==> src/rtl/uart_pkg.sv <==
// Encodings shared between the UART transmit and receive paths.
package uart_pkg;

  typedef enum logic [2:0] {
    IDLE   = 3'd0,
    START  = 3'd1,
    DATA   = 3'd2,
    PARITY = 3'd3,
    STOP   = 3'd4
  } uart_state_t;

  localparam logic PAR_EVEN = 1'b0;
  localparam logic PAR_ODD  = 1'b1;

endpackage

==> src/rtl/uart_tx_serializer.sv <==
// Shift register and data-bit counter for the UART transmitter.
module uart_tx_serializer
  import uart_pkg::*;
#(
  parameter int width = 8
) (
  input  logic             clk,
  input  logic             rst,
  input  logic             load,
  input  logic             shift_en,
  input  logic             cnt_en,
  input  logic [width-1:0] load_data,
  output logic             ser_data,
  output logic             ser_done
);

  localparam int CW = $clog2(width);
  localparam logic [CW-1:0] LAST = CW'(width - 1);

  logic [width-1:0] shreg;
  logic [CW-1:0]    bit_cnt;

  always_ff @(posedge clk or negedge rst) begin
    if (!rst) begin
      shreg   <= '0;
      bit_cnt <= '0;
    end else if (load) begin
      shreg   <= load_data;
      bit_cnt <= '0;
    end else begin
      if (shift_en) shreg <= shreg >> 1;
      // saturate on the last bit so the count never wraps inside a frame
      if (cnt_en && !ser_done) bit_cnt <= bit_cnt + CW'(1);
    end
  end

  assign ser_data = shreg[0];
  assign ser_done = (bit_cnt == LAST);

endmodule

==> src/rtl/uart_tx.sv <==
// UART transmitter: start bit, LSB-first data, optional parity, stop bit.
//   state  | meaning
//   IDLE   | line idle high, ready for a word
//   START  | start bit (low)
//   DATA   | data bits, LSB first
//   PARITY | parity bit
//   STOP   | stop bit; a new word may be accepted here
module uart_tx
  import uart_pkg::*;
#(
  parameter int width = 8
) (
  input  logic             clk,
  input  logic             rst,
  input  logic [width-1:0] P_DATA,
  input  logic             Data_Valid,
  input  logic             PAR_EN,
  input  logic             PAR_TYP,
  output logic             TX_OUT,
  output logic             Busy
);

  uart_state_t state, state_nxt;
  logic accept;
  logic par_en_q, par_bit_q;
  logic tx_nxt, busy_nxt;
  logic ser_data, ser_done;

  assign accept = Data_Valid && (state == IDLE || state == STOP);

  // The register starts shifting in START so that ser_data always holds
  // the bit for the next cycle, keeping TX_OUT a clean registered output.
  uart_tx_serializer #(.width(width)) u_ser (
    .clk       (clk),
    .rst       (rst),
    .load      (accept),
    .shift_en  (state == START || state == DATA),
    .cnt_en    (state == DATA),
    .load_data (P_DATA),
    .ser_data  (ser_data),
    .ser_done  (ser_done)
  );

  always_ff @(posedge clk or negedge rst) begin
    if (!rst) begin
      state     <= IDLE;
      TX_OUT    <= 1'b1;
      Busy      <= 1'b0;
      par_en_q  <= 1'b0;
      par_bit_q <= 1'b0;
    end else begin
      state  <= state_nxt;
      TX_OUT <= tx_nxt;
      Busy   <= busy_nxt;
      if (accept) begin
        par_en_q  <= PAR_EN;
        par_bit_q <= (^P_DATA) ^ PAR_TYP;
      end
    end
  end

  always_comb begin
    state_nxt = state;
    case (state)
      IDLE:    if (Data_Valid) state_nxt = START;
      START:   state_nxt = DATA;
      DATA:    if (ser_done) state_nxt = par_en_q ? PARITY : STOP;
      PARITY:  state_nxt = STOP;
      STOP:    state_nxt = Data_Valid ? START : IDLE;
      default: state_nxt = IDLE;
    endcase
  end

  always_comb begin
    tx_nxt   = 1'b1;
    busy_nxt = (state_nxt != IDLE);
    case (state_nxt)
      START:   tx_nxt = 1'b0;
      DATA:    tx_nxt = ser_data;
      PARITY:  tx_nxt = par_bit_q;
      default: tx_nxt = 1'b1;
    endcase
  end

endmodule

==> config.mk <==
export PLATFORM = asap7
export DESIGN_NAME = uart_tx
export DESIGN_NICKNAME = d
export VERILOG_FILES = /design/src/rtl/uart_pkg.sv /design/src/rtl/uart_tx_serializer.sv /design/src/rtl/uart_tx.sv
export SDC_FILE = /design/constraint.sdc
export NUM_CORES = 1
export LEC_CHECK = 0
export BUFFER_PORTS_ARGS = -buffer_cell BUFx2_ASAP7_75t_R
export CAP_MARGIN = 15
export CORE_MARGIN = 2.5
export CORE_UTILIZATION = 61
export CORNER = TC
export CTS_CLUSTER_DIAMETER = 8
export DETAILED_ROUTE_END_ITERATION = 7
export GPL_ROUTABILITY_DRIVEN = 0
export HOLD_SLACK_MARGIN = 15.0
export PLACE_DENSITY = 0.85
export SLEW_MARGIN = 20
export SYNTH_ARGS = -nofsm -noshare
export SYNTH_HDL_FRONTEND = slang
export SYNTH_HIERARCHICAL = 1
export SYNTH_MINIMUM_KEEP_SIZE = 0
export SYNTH_SLANG_ARGS = --single-unit
==> constraint.sdc <==
# times in ps, capacitances in fF
create_clock -name clk -period 370 [get_ports clk]
set_input_delay 18.5 -clock clk [delete_from_list [all_inputs] [get_ports clk]]
set_output_delay 18.5 -clock clk [all_outputs]
set_load 1 [all_outputs]
# Word level (Yosys, flattened, before mapping)
# Cells that the tools add are included.
totals:
  reg_bits: 18
  input_bits: 13
classes:
  addsub: 1
  n_eq_ne: 8
  muxes: 10
  bitwise: 1
  n_reduce_logical: 10
op_table:
  columns: ["cell", "n"]
  rows:
  - ["2-to-1 mux 8 bit", 2]
  - ["2-to-1 mux 3 bit", 5]
  - ["one-hot mux 3 bit (5 select lines)", 1]
  - ["equality test 3 x 2 -> 1 bit (second input constant)", 4]
  - ["parity 8 bit", 1]
  - ["equality test 3 x 1 -> 1 bit (second input constant)", 2]
  - ["equality test 3 bit (second input constant)", 2]
  - ["nonzero test 2 bit", 2]
  - ["adder 3 x 1 -> 3 bit (second input constant)", 1]
  - ["logical NOT 3 bit", 1]
  - ["one-hot mux 1 bit (3 select lines)", 1]
  - ["nonzero test 3 bit", 1]
  - ["logical AND 1 bit", 2]
  - ["logical OR 1 bit", 2]
  - ["logical NOT 1 bit", 1]
  - ["2-to-1 mux 1 bit", 1]
  - ["bitwise XOR 1 bit", 1]

# Depth between registers and ports, before layout
# Gate-level depths: netlist (run 1).
logic_depth:
  depth_word: 5
  mapped_depth: 8
  depth_no_buf: 7

# Modules after synthesis
# The synthesis (run 1) kept the hierarchy.
by_module_without_submodules:
  columns: ["mod", "n_inst", "cells_per_inst", "area_each_um2"]
  rows:
  - ["uart_tx_serializer", 1, 58, 8.500]
  - ["uart_tx", 1, 46, 6.561]

# Least setup slack after synthesis (run 1)
# OpenSTA, ideal clock, no wires.
synth_timing:
  kind: "reg-to-reg"
  start: "register state[0]"
  end: "register u_ser.shreg[0]"
  setup_time_ps: 8.4
  t_arrival_ps: 236.7
  slack_ps: 125.0
  stages_incl_launch_ff: 9
  path_buffers: 2
  synth_period_minus_slack_ps: 245.0
  path_cell_list: "DFFASRHQNx1 INVx1 AND2x2 OA21x2 BUFx6f BUFx12f NAND2x1 OA211x2 AO21x2"
synth_via:
  elab_chain_len: 4
synth_lines:
  columns: ["item", "line", "text"]
  rows:
  - ["start, declared", "uart_tx.sv:23", "uart_state_t state, state_nxt;"]
  - ["start signal, assigned", "uart_tx.sv:52", "state <= state_nxt;"]
  - ["equality test 3 bit / logical NOT 3 bit (equally long branches)", "uart_tx.sv:29", "assign accept = Data_Valid && (state == IDLE || state == STOP);"]
  - ["logical OR 1 bit", "uart_tx.sv:29", null]
  - ["logical AND 1 bit", "uart_tx.sv:29", null]
  - ["2-to-1 mux 8 bit / nonzero test 2 bit (equally long branches)", null, null]
  - ["end signal, assigned", "uart_tx_serializer.sv:28", "shreg <= load_data;"]
  - ["end signal, assigned", "uart_tx_serializer.sv:31", "if (shift_en) shreg <= shreg >> 1;"]
  - ["end, declared", "uart_tx_serializer.sv:20", "logic [width-1:0] shreg;"]
# Several ways; a longest one is shown, not always the timed one.
# A chain may end at the register's enable or synchronous reset.

# Final worst setup path (run 1)
layout_timing:
  start: "register state[1]"
  end: "register u_ser.shreg[0]"
# The elaborated chain is that of the path after synthesis.

==> results.cfg, run 1 <==
[outcome]
status = finished, final reports clean

[clock_network]
cts_buffer_depth = 2
numCtsBuffers = 3
cts_root_buf = BUFx2
cts_setup_buffers = 0
cts_resized = 0
clock_latency_ps = 44
cts.clk_slew.worst_paths_ps = 30
numClockSinks = 18
cts_max_level = 1
cts_tree = built
hold_buffers = 21

[global_route]
overflow = 0
grt_pass1_wl_um = 457
grt_usage_pct = 3.51
grt_max_degree = 19
grt_pass1_vias = 1005

[critical_path]
cp-end-kind = flop
critPathLaunchType = flop
cpMaxStageDelayCell = AND3x1
critPathKind = flop to flop
reg2reg_depth = 4
reg2reg_slack_ps = 99
crit_path_max_incr_delay_ps = 80
r2r_start = state[1]
worst_ep_required_time_ps = 410
crit_path_start = state[1]
crit_buf_inv = 1
path_depth = 4
crit_fanout = 14
critPathArrivalTime_ps = 311
path_cells = AND3x1, INVx3, OA211x2, AO21x2
crit_path_end = u_ser/shreg[0]
cp_top_family = simple AND/OR/NAND/NOR gates
reg2reg_to = u_ser/shreg[0]

[sta]
fin_crit_ps = 271
max_freq_mhz = 3690
slew_violations = 0
setup_viol = 0
skew_ps = 3.83
fin_tns_setup_ps = 0
period_share_pct = 73.1
maxSlewHeadroom_pct = 60.8
worstMarginPinSlew_ps = 125
finalHoldViolCount = 0
rsz0062_at_grt = false

[power_and_ir_drop]
power_density_nw_per_um2 = 16100
peakVddDrop_mv = 8.72
p_sw_share_pct = 36.8
switchingPower_mw = 0.111
p_int_mw = 0.191
power_frac_seq_pct = 40.1
p_leak_nw = 11.6
combPwrFrac_pct = 48.5
pwr-share-clk_pct = 11.4

[synth]
ys_ff_latch = 18
synth_compound_area_share_pct = 20.1
ys_seq_area_share_pct = 45.3
synth-xor-area-share_pct = 8.81
syn_inst = 104
synth_adder_area_share_pct = 0
synthTopCellsByArea = DFFASRHQNx1 (45%), OA211x2 (7.0%), INVx1 (4.9%)
synth_area_sq_um = 15.1
yosys.area.top_type = DFFASRHQNx1
async_flop_share_pct = 100
ys_types = 26
yosysTopAreaCellShare_pct = 45.3
synth_common_cells = DFFASRHQNx1 (18), INVx1 (17), OA211x2 (9)
synth_comb_area_leader = compound AO/OA/AOI/OAI gates
synth_most_common_cell = DFFASRHQNx1
yosys.area_share.simple_pct = 13.6
syn_avg_cell_area_sq_um = 0.145
yosys_warnings = 33
synth_ff_type = DFFASRHQNx1

[place]
io_buffers = 14
placed_area_sq_um = 16.9
place_hpwl_um = 215

[routing]
drt_iter0_drc = 19
drt-total-wl_um = 281
first_pass_iters = 2
antenna_left = 0
post-route-drc-count = 0
via_count = 1060
post_drt_wl_per_cell_um = 1.50
routed_via_density = 5.67

[floorplan]
die-height_um = 9.97
die_x_um = 9.97
initial_core_util_pct = 66.8
core-area_sq_um = 22.6
ios = 15
row_count = 17
die_area_sq_um = 99.4

[final_layout]
fillers = 100
syn2layout_area_growth_pct = 25.1
seqCellArea_sq_um = 6.82
diodes = 0
fin_nets = 167
fin_area_sq_um = 18.8
multi_input_area_sq_um = 6.40
drive_gt1_share_pct = 41.8

[run]
maxCapViolations = 0

[min_path]
min_path_type = primary input to flop
[stage by stage]
step           cells  utilization [%]  setup WS (ps)  total power [mW]  hold slack [ps]
3_3_place_gp     162             75.0            111             0.261             31.5
4_1_cts          187             83.5            104             0.303             18.4
2_1_floorplan    120                -            125             0.270            -8.17
5_1_grt          187             83.5           91.8             0.313             18.3
3_5_place_dp     162             75.0            108             0.266             31.2
6_report         187             83.5           99.4             0.303             19.2
[cell usage in the layout (no fill, tap or decap), types with 2 or more instances in the layout]
cell	n
OAI21x1	2
XOR2x2	2
INVx3	2
XNOR2x1	3
AND3x1	4
NAND2x1	8
OR3x1	3
TIEHIx1	18
AND2x2	3
AO21x1	8
AO21x2	2
DFFASRHQNx1	18
BUFx2	38
XNOR2x2	3
OA21x2	4
NOR2x1	3
INVx1	17
OA211x2	9
[sequential cells by signal (all words and copies together) (netlist names)]
name           flops
Busy               1
TX_OUT             1
par_bit_q          1
par_en_q           1
state              3
u_ser/bit_cnt      3
u_ser/shreg        8
[per-layer routing]
layer / global-route usage, % / routed length, um / vias up
M1: - / - / 410
M2: 6.82 / 87 / 568
M7: 0 / 0 / -
M4: 1.87 / 37 / 12
M5: 1.35 / 14 / 0
M6: 0 / 0 / 0
M3: 7.07 / 141 / 70
[tightest hold or removal path, stage by stage]
cell and delay (ps):
BUFx2 15, AND2x2 19, OA21x2 27
[layout make-up]
type	count	share of cell area, %
inverter	19	4.72
sequential	18	36.2
multi-input combinational	59	34.0
tap	34	5.26
clock buffer	4	2.09
timing repair buffer	35	13.5
tie	18	4.18
[worst min-delay path by stage]
| stage | cells past startpoint | endpoint | slack (ps) | from |
|---|---|---|---|---|
| after global placement | 1 | state[2] | 31 | rst |
| after CTS | 3 | state[0] | 18 | Data_Valid |
| final | 3 | state[0] | 19 | Data_Valid |
| after detailed placement | 1 | Busy | 31 | rst |
| after floorplan | 0 | TX_OUT | -8 | rst |
| after global routing | 3 | state[0] | 18 | Data_Valid |
[power groups by stage]
stage,clock [mW],sequential [mW],combinational (mW)
6_report,0.0345,0.121,0.147
5_1_grt,0.0362,0.123,0.154
3_3_place_gp,0,0.122,0.139
3_5_place_dp,0,0.123,0.142
2_1_floorplan,0,0.120,0.151
4_1_cts,0.0349,0.122,0.146
[cells by family after synthesis]
logic type      count (synthesis)
flops                          18
buf+inv                        25
xor+xnor                        8
simple gates                   23
other cells                     2
compound gates                 28
(Power assumes the default switching activity.)
==> run 2: changes to the inputs <==
--- a/config.mk
+++ b/config.mk
@@ -8,13 +8,13 @@
 export BUFFER_PORTS_ARGS = -buffer_cell BUFx2_ASAP7_75t_R
 export CAP_MARGIN = 15
 export CORE_MARGIN = 2.5
-export CORE_UTILIZATION = 61
+export CORE_UTILIZATION = 57
 export CORNER = TC
 export CTS_CLUSTER_DIAMETER = 8
 export DETAILED_ROUTE_END_ITERATION = 7
 export GPL_ROUTABILITY_DRIVEN = 0
 export HOLD_SLACK_MARGIN = 15.0
-export PLACE_DENSITY = 0.85
+export PLACE_DENSITY = 0.8
 export SLEW_MARGIN = 20
 export SYNTH_ARGS = -nofsm -noshare
 export SYNTH_HDL_FRONTEND = slang
==> constraint.sdc (replaced) <==
# times in ps, capacitances in fF
create_clock -name clk -period 270 [get_ports clk]
set_input_delay 13.5 -clock clk [delete_from_list [all_inputs] [get_ports clk]]
set_output_delay 13.5 -clock clk [all_outputs]
set_load 1 [all_outputs]
==> run 2 against run 1 <==
Against the previous run: die area is 3.5% higher; utilization is 5.6 points lower; register-to-register slack worse by 81 ps; clock power is 43% higher; global-route usage hardly changed; critical endpoint is now u_ser/shreg[5]; highest routed layer unchanged.
==> results.cfg, run 2 (synthesis gave the netlist of run 1 again) <==
[routing]
via_count = 1059
routed_via_density = 5.49
drt-total-wl_um = 284
drt_iter0_drc = 23
first_pass_iters = 2
post_drt_wl_per_cell_um = 1.47
antenna_left = 0
post-route-drc-count = 0

[final_layout]
fin_nets = 171
top_regs = u_ser/shreg (8), state (3), u_ser/bit_cnt (3)
top_register = u_ser/shreg
fin_area_sq_um = 19.2
layout.cells.most_common = BUFx2
syn2layout_area_growth_pct = 27.7
diodes = 0
fin_util_pct = 78.0
final_cell_mix = BUFx2 (39), DFFASRHQNx1 (18), TIEHIx1 (18), INVx1 (17), OA211x2 (9)
largest_reg_flops = 8
drive_gt1_share_pct = 43.3

[sta]
setup_viol = 0
skew_ps = 3.82
finalHoldViolCount = 0
fin_tns_setup_ps = 0
rsz0062_at_grt = false
maxSlewHeadroom_pct = 75.3
period_share_pct = 93.3
fin_ws_ps = 18.0
worstMarginPinSlew_ps = 78.9
fin_crit_ps = 252
slew_violations = 0
max_freq_mhz = 3970

[critical_path]
path_cells = INVx1, AND2x2, OA21x2, NAND2x1, OA211x2, AO21x1
crit_path_end = u_ser/shreg[5]
crit_path_max_incr_delay_ps = 80
path_depth = 6
cp-end-kind = flop
reg2reg_depth = 6
critPathArrivalTime_ps = 295
cp_top_family = compound AO/OA/AOI/OAI gates
crit_buf_inv = 1
critPathLaunchType = flop
reg2reg_to = u_ser/shreg[5]
r2r_start = state[0]
reg2reg_slack_ps = 18
crit_fanout = 15
critPathKind = flop to flop
worst_ep_required_time_ps = 313
crit_path_start = state[0]
cpMaxStageDelayCell = DFFASRHQNx1

[floorplan]
row_count = 18
die_area_sq_um = 103
initial_core_util_pct = 61.1
die_x_um = 10.1
core-area_sq_um = 24.7
ios = 15
die-height_um = 10.1

[place]
io_buffers = 14
dp_slack_ps = 25.0
place_hpwl_um = 210
placed_area_sq_um = 17.2

[clock_network]
cts_buffer_depth = 2
cts_root_buf = BUFx2
cts_tree = built
cts_max_level = 1
numClockSinks = 18
clock_latency_ps = 46
cts.clk_slew.worst_paths_ps = 33
numCtsBuffers = 3

[power_and_ir_drop]
power_density_nw_per_um2 = 22000
p_leak_nw = 12.1
p_total_mw = 0.424
peakVddDrop_mv = 10.1

[outcome]
status = finished, final reports clean

[global_route]
grt_usage_pct = 3.55
grt_max_degree = 19
grt_pass1_wl_um = 464
overflow = 0
grt_pass1_vias = 1066

[min_path]
worstHoldPathCells = 4
min_path_type = primary input to flop

[run]
maxCapViolations = 0
## run 2: cell count changes in the layout (fill, tap and decap cells not counted)
cell,change
BUFx3,+3
BUFx2,+1
## run 2: worst min-delay path, stage by stage
cell and delay (ps):
BUFx2 15, BUFx2 17, BUFx2 17, AO21x1 20
## run 2: worst min-delay path by stage
stage / startpoint / to
detailed placement: rst / Busy
global route: PAR_EN / par_en_q
finish: PAR_EN / par_en_q
floorplan: rst / TX_OUT
global placement: rst / Busy
CTS: PAR_EN / par_en_q
## run 2: cell type report
class                      instances  area [sq um]
clock buffer                       4         0.394
timing repair buffer              39          2.89
fill                             119          5.44
sequential                        18          6.82
tie                               18         0.787
inverter                          19         0.889
multi-input combinational         59          6.40
tap                               36          1.05
## run 2: what timing repair did
action / CTS / global route
setup buffers: 0 / 0
endpoints found under the hold margin: 28 / 0
hold buffers: 22 / 0
gates resized for setup: 0 / 0
## run 2: layer usage
| layer | track usage [%] | part of all wire, % | wire (um) | vias up |
|---|---|---|---|---|
| M1 | - | - | - | 417 |
| M2 | 6.58 | 32 | 90 | 562 |
| M3 | 7.45 | 53 | 151 | 68 |
| M4 | 1.44 | 8.8 | 25 | 12 |
| M5 | 1.74 | 6.0 | 17 | 0 |
| M6 | 0 | 0 | 0 | 0 |
| M7 | 0 | 0 | 0 | - |
## run 2: through the flow
step                      hold slack, ps  cells
final                               16.8    193
after global routing                16.4    193
after CTS                           15.4    193
after detailed placement            26.5    167
after global placement              26.4    167
after floorplan                    -13.2    120
## run 2: report_power, final
| part | leakage [nW] | switching (mW) | internal [mW] |
|---|---|---|---|
| registers | 3.09 | 0.0298 | 0.132 |
| logic | 8.56 | 0.0999 | 0.113 |
| clock network | 0.443 | 0.0255 | 0.0239 |
| total | 12.1 | 0.155 | 0.269 |
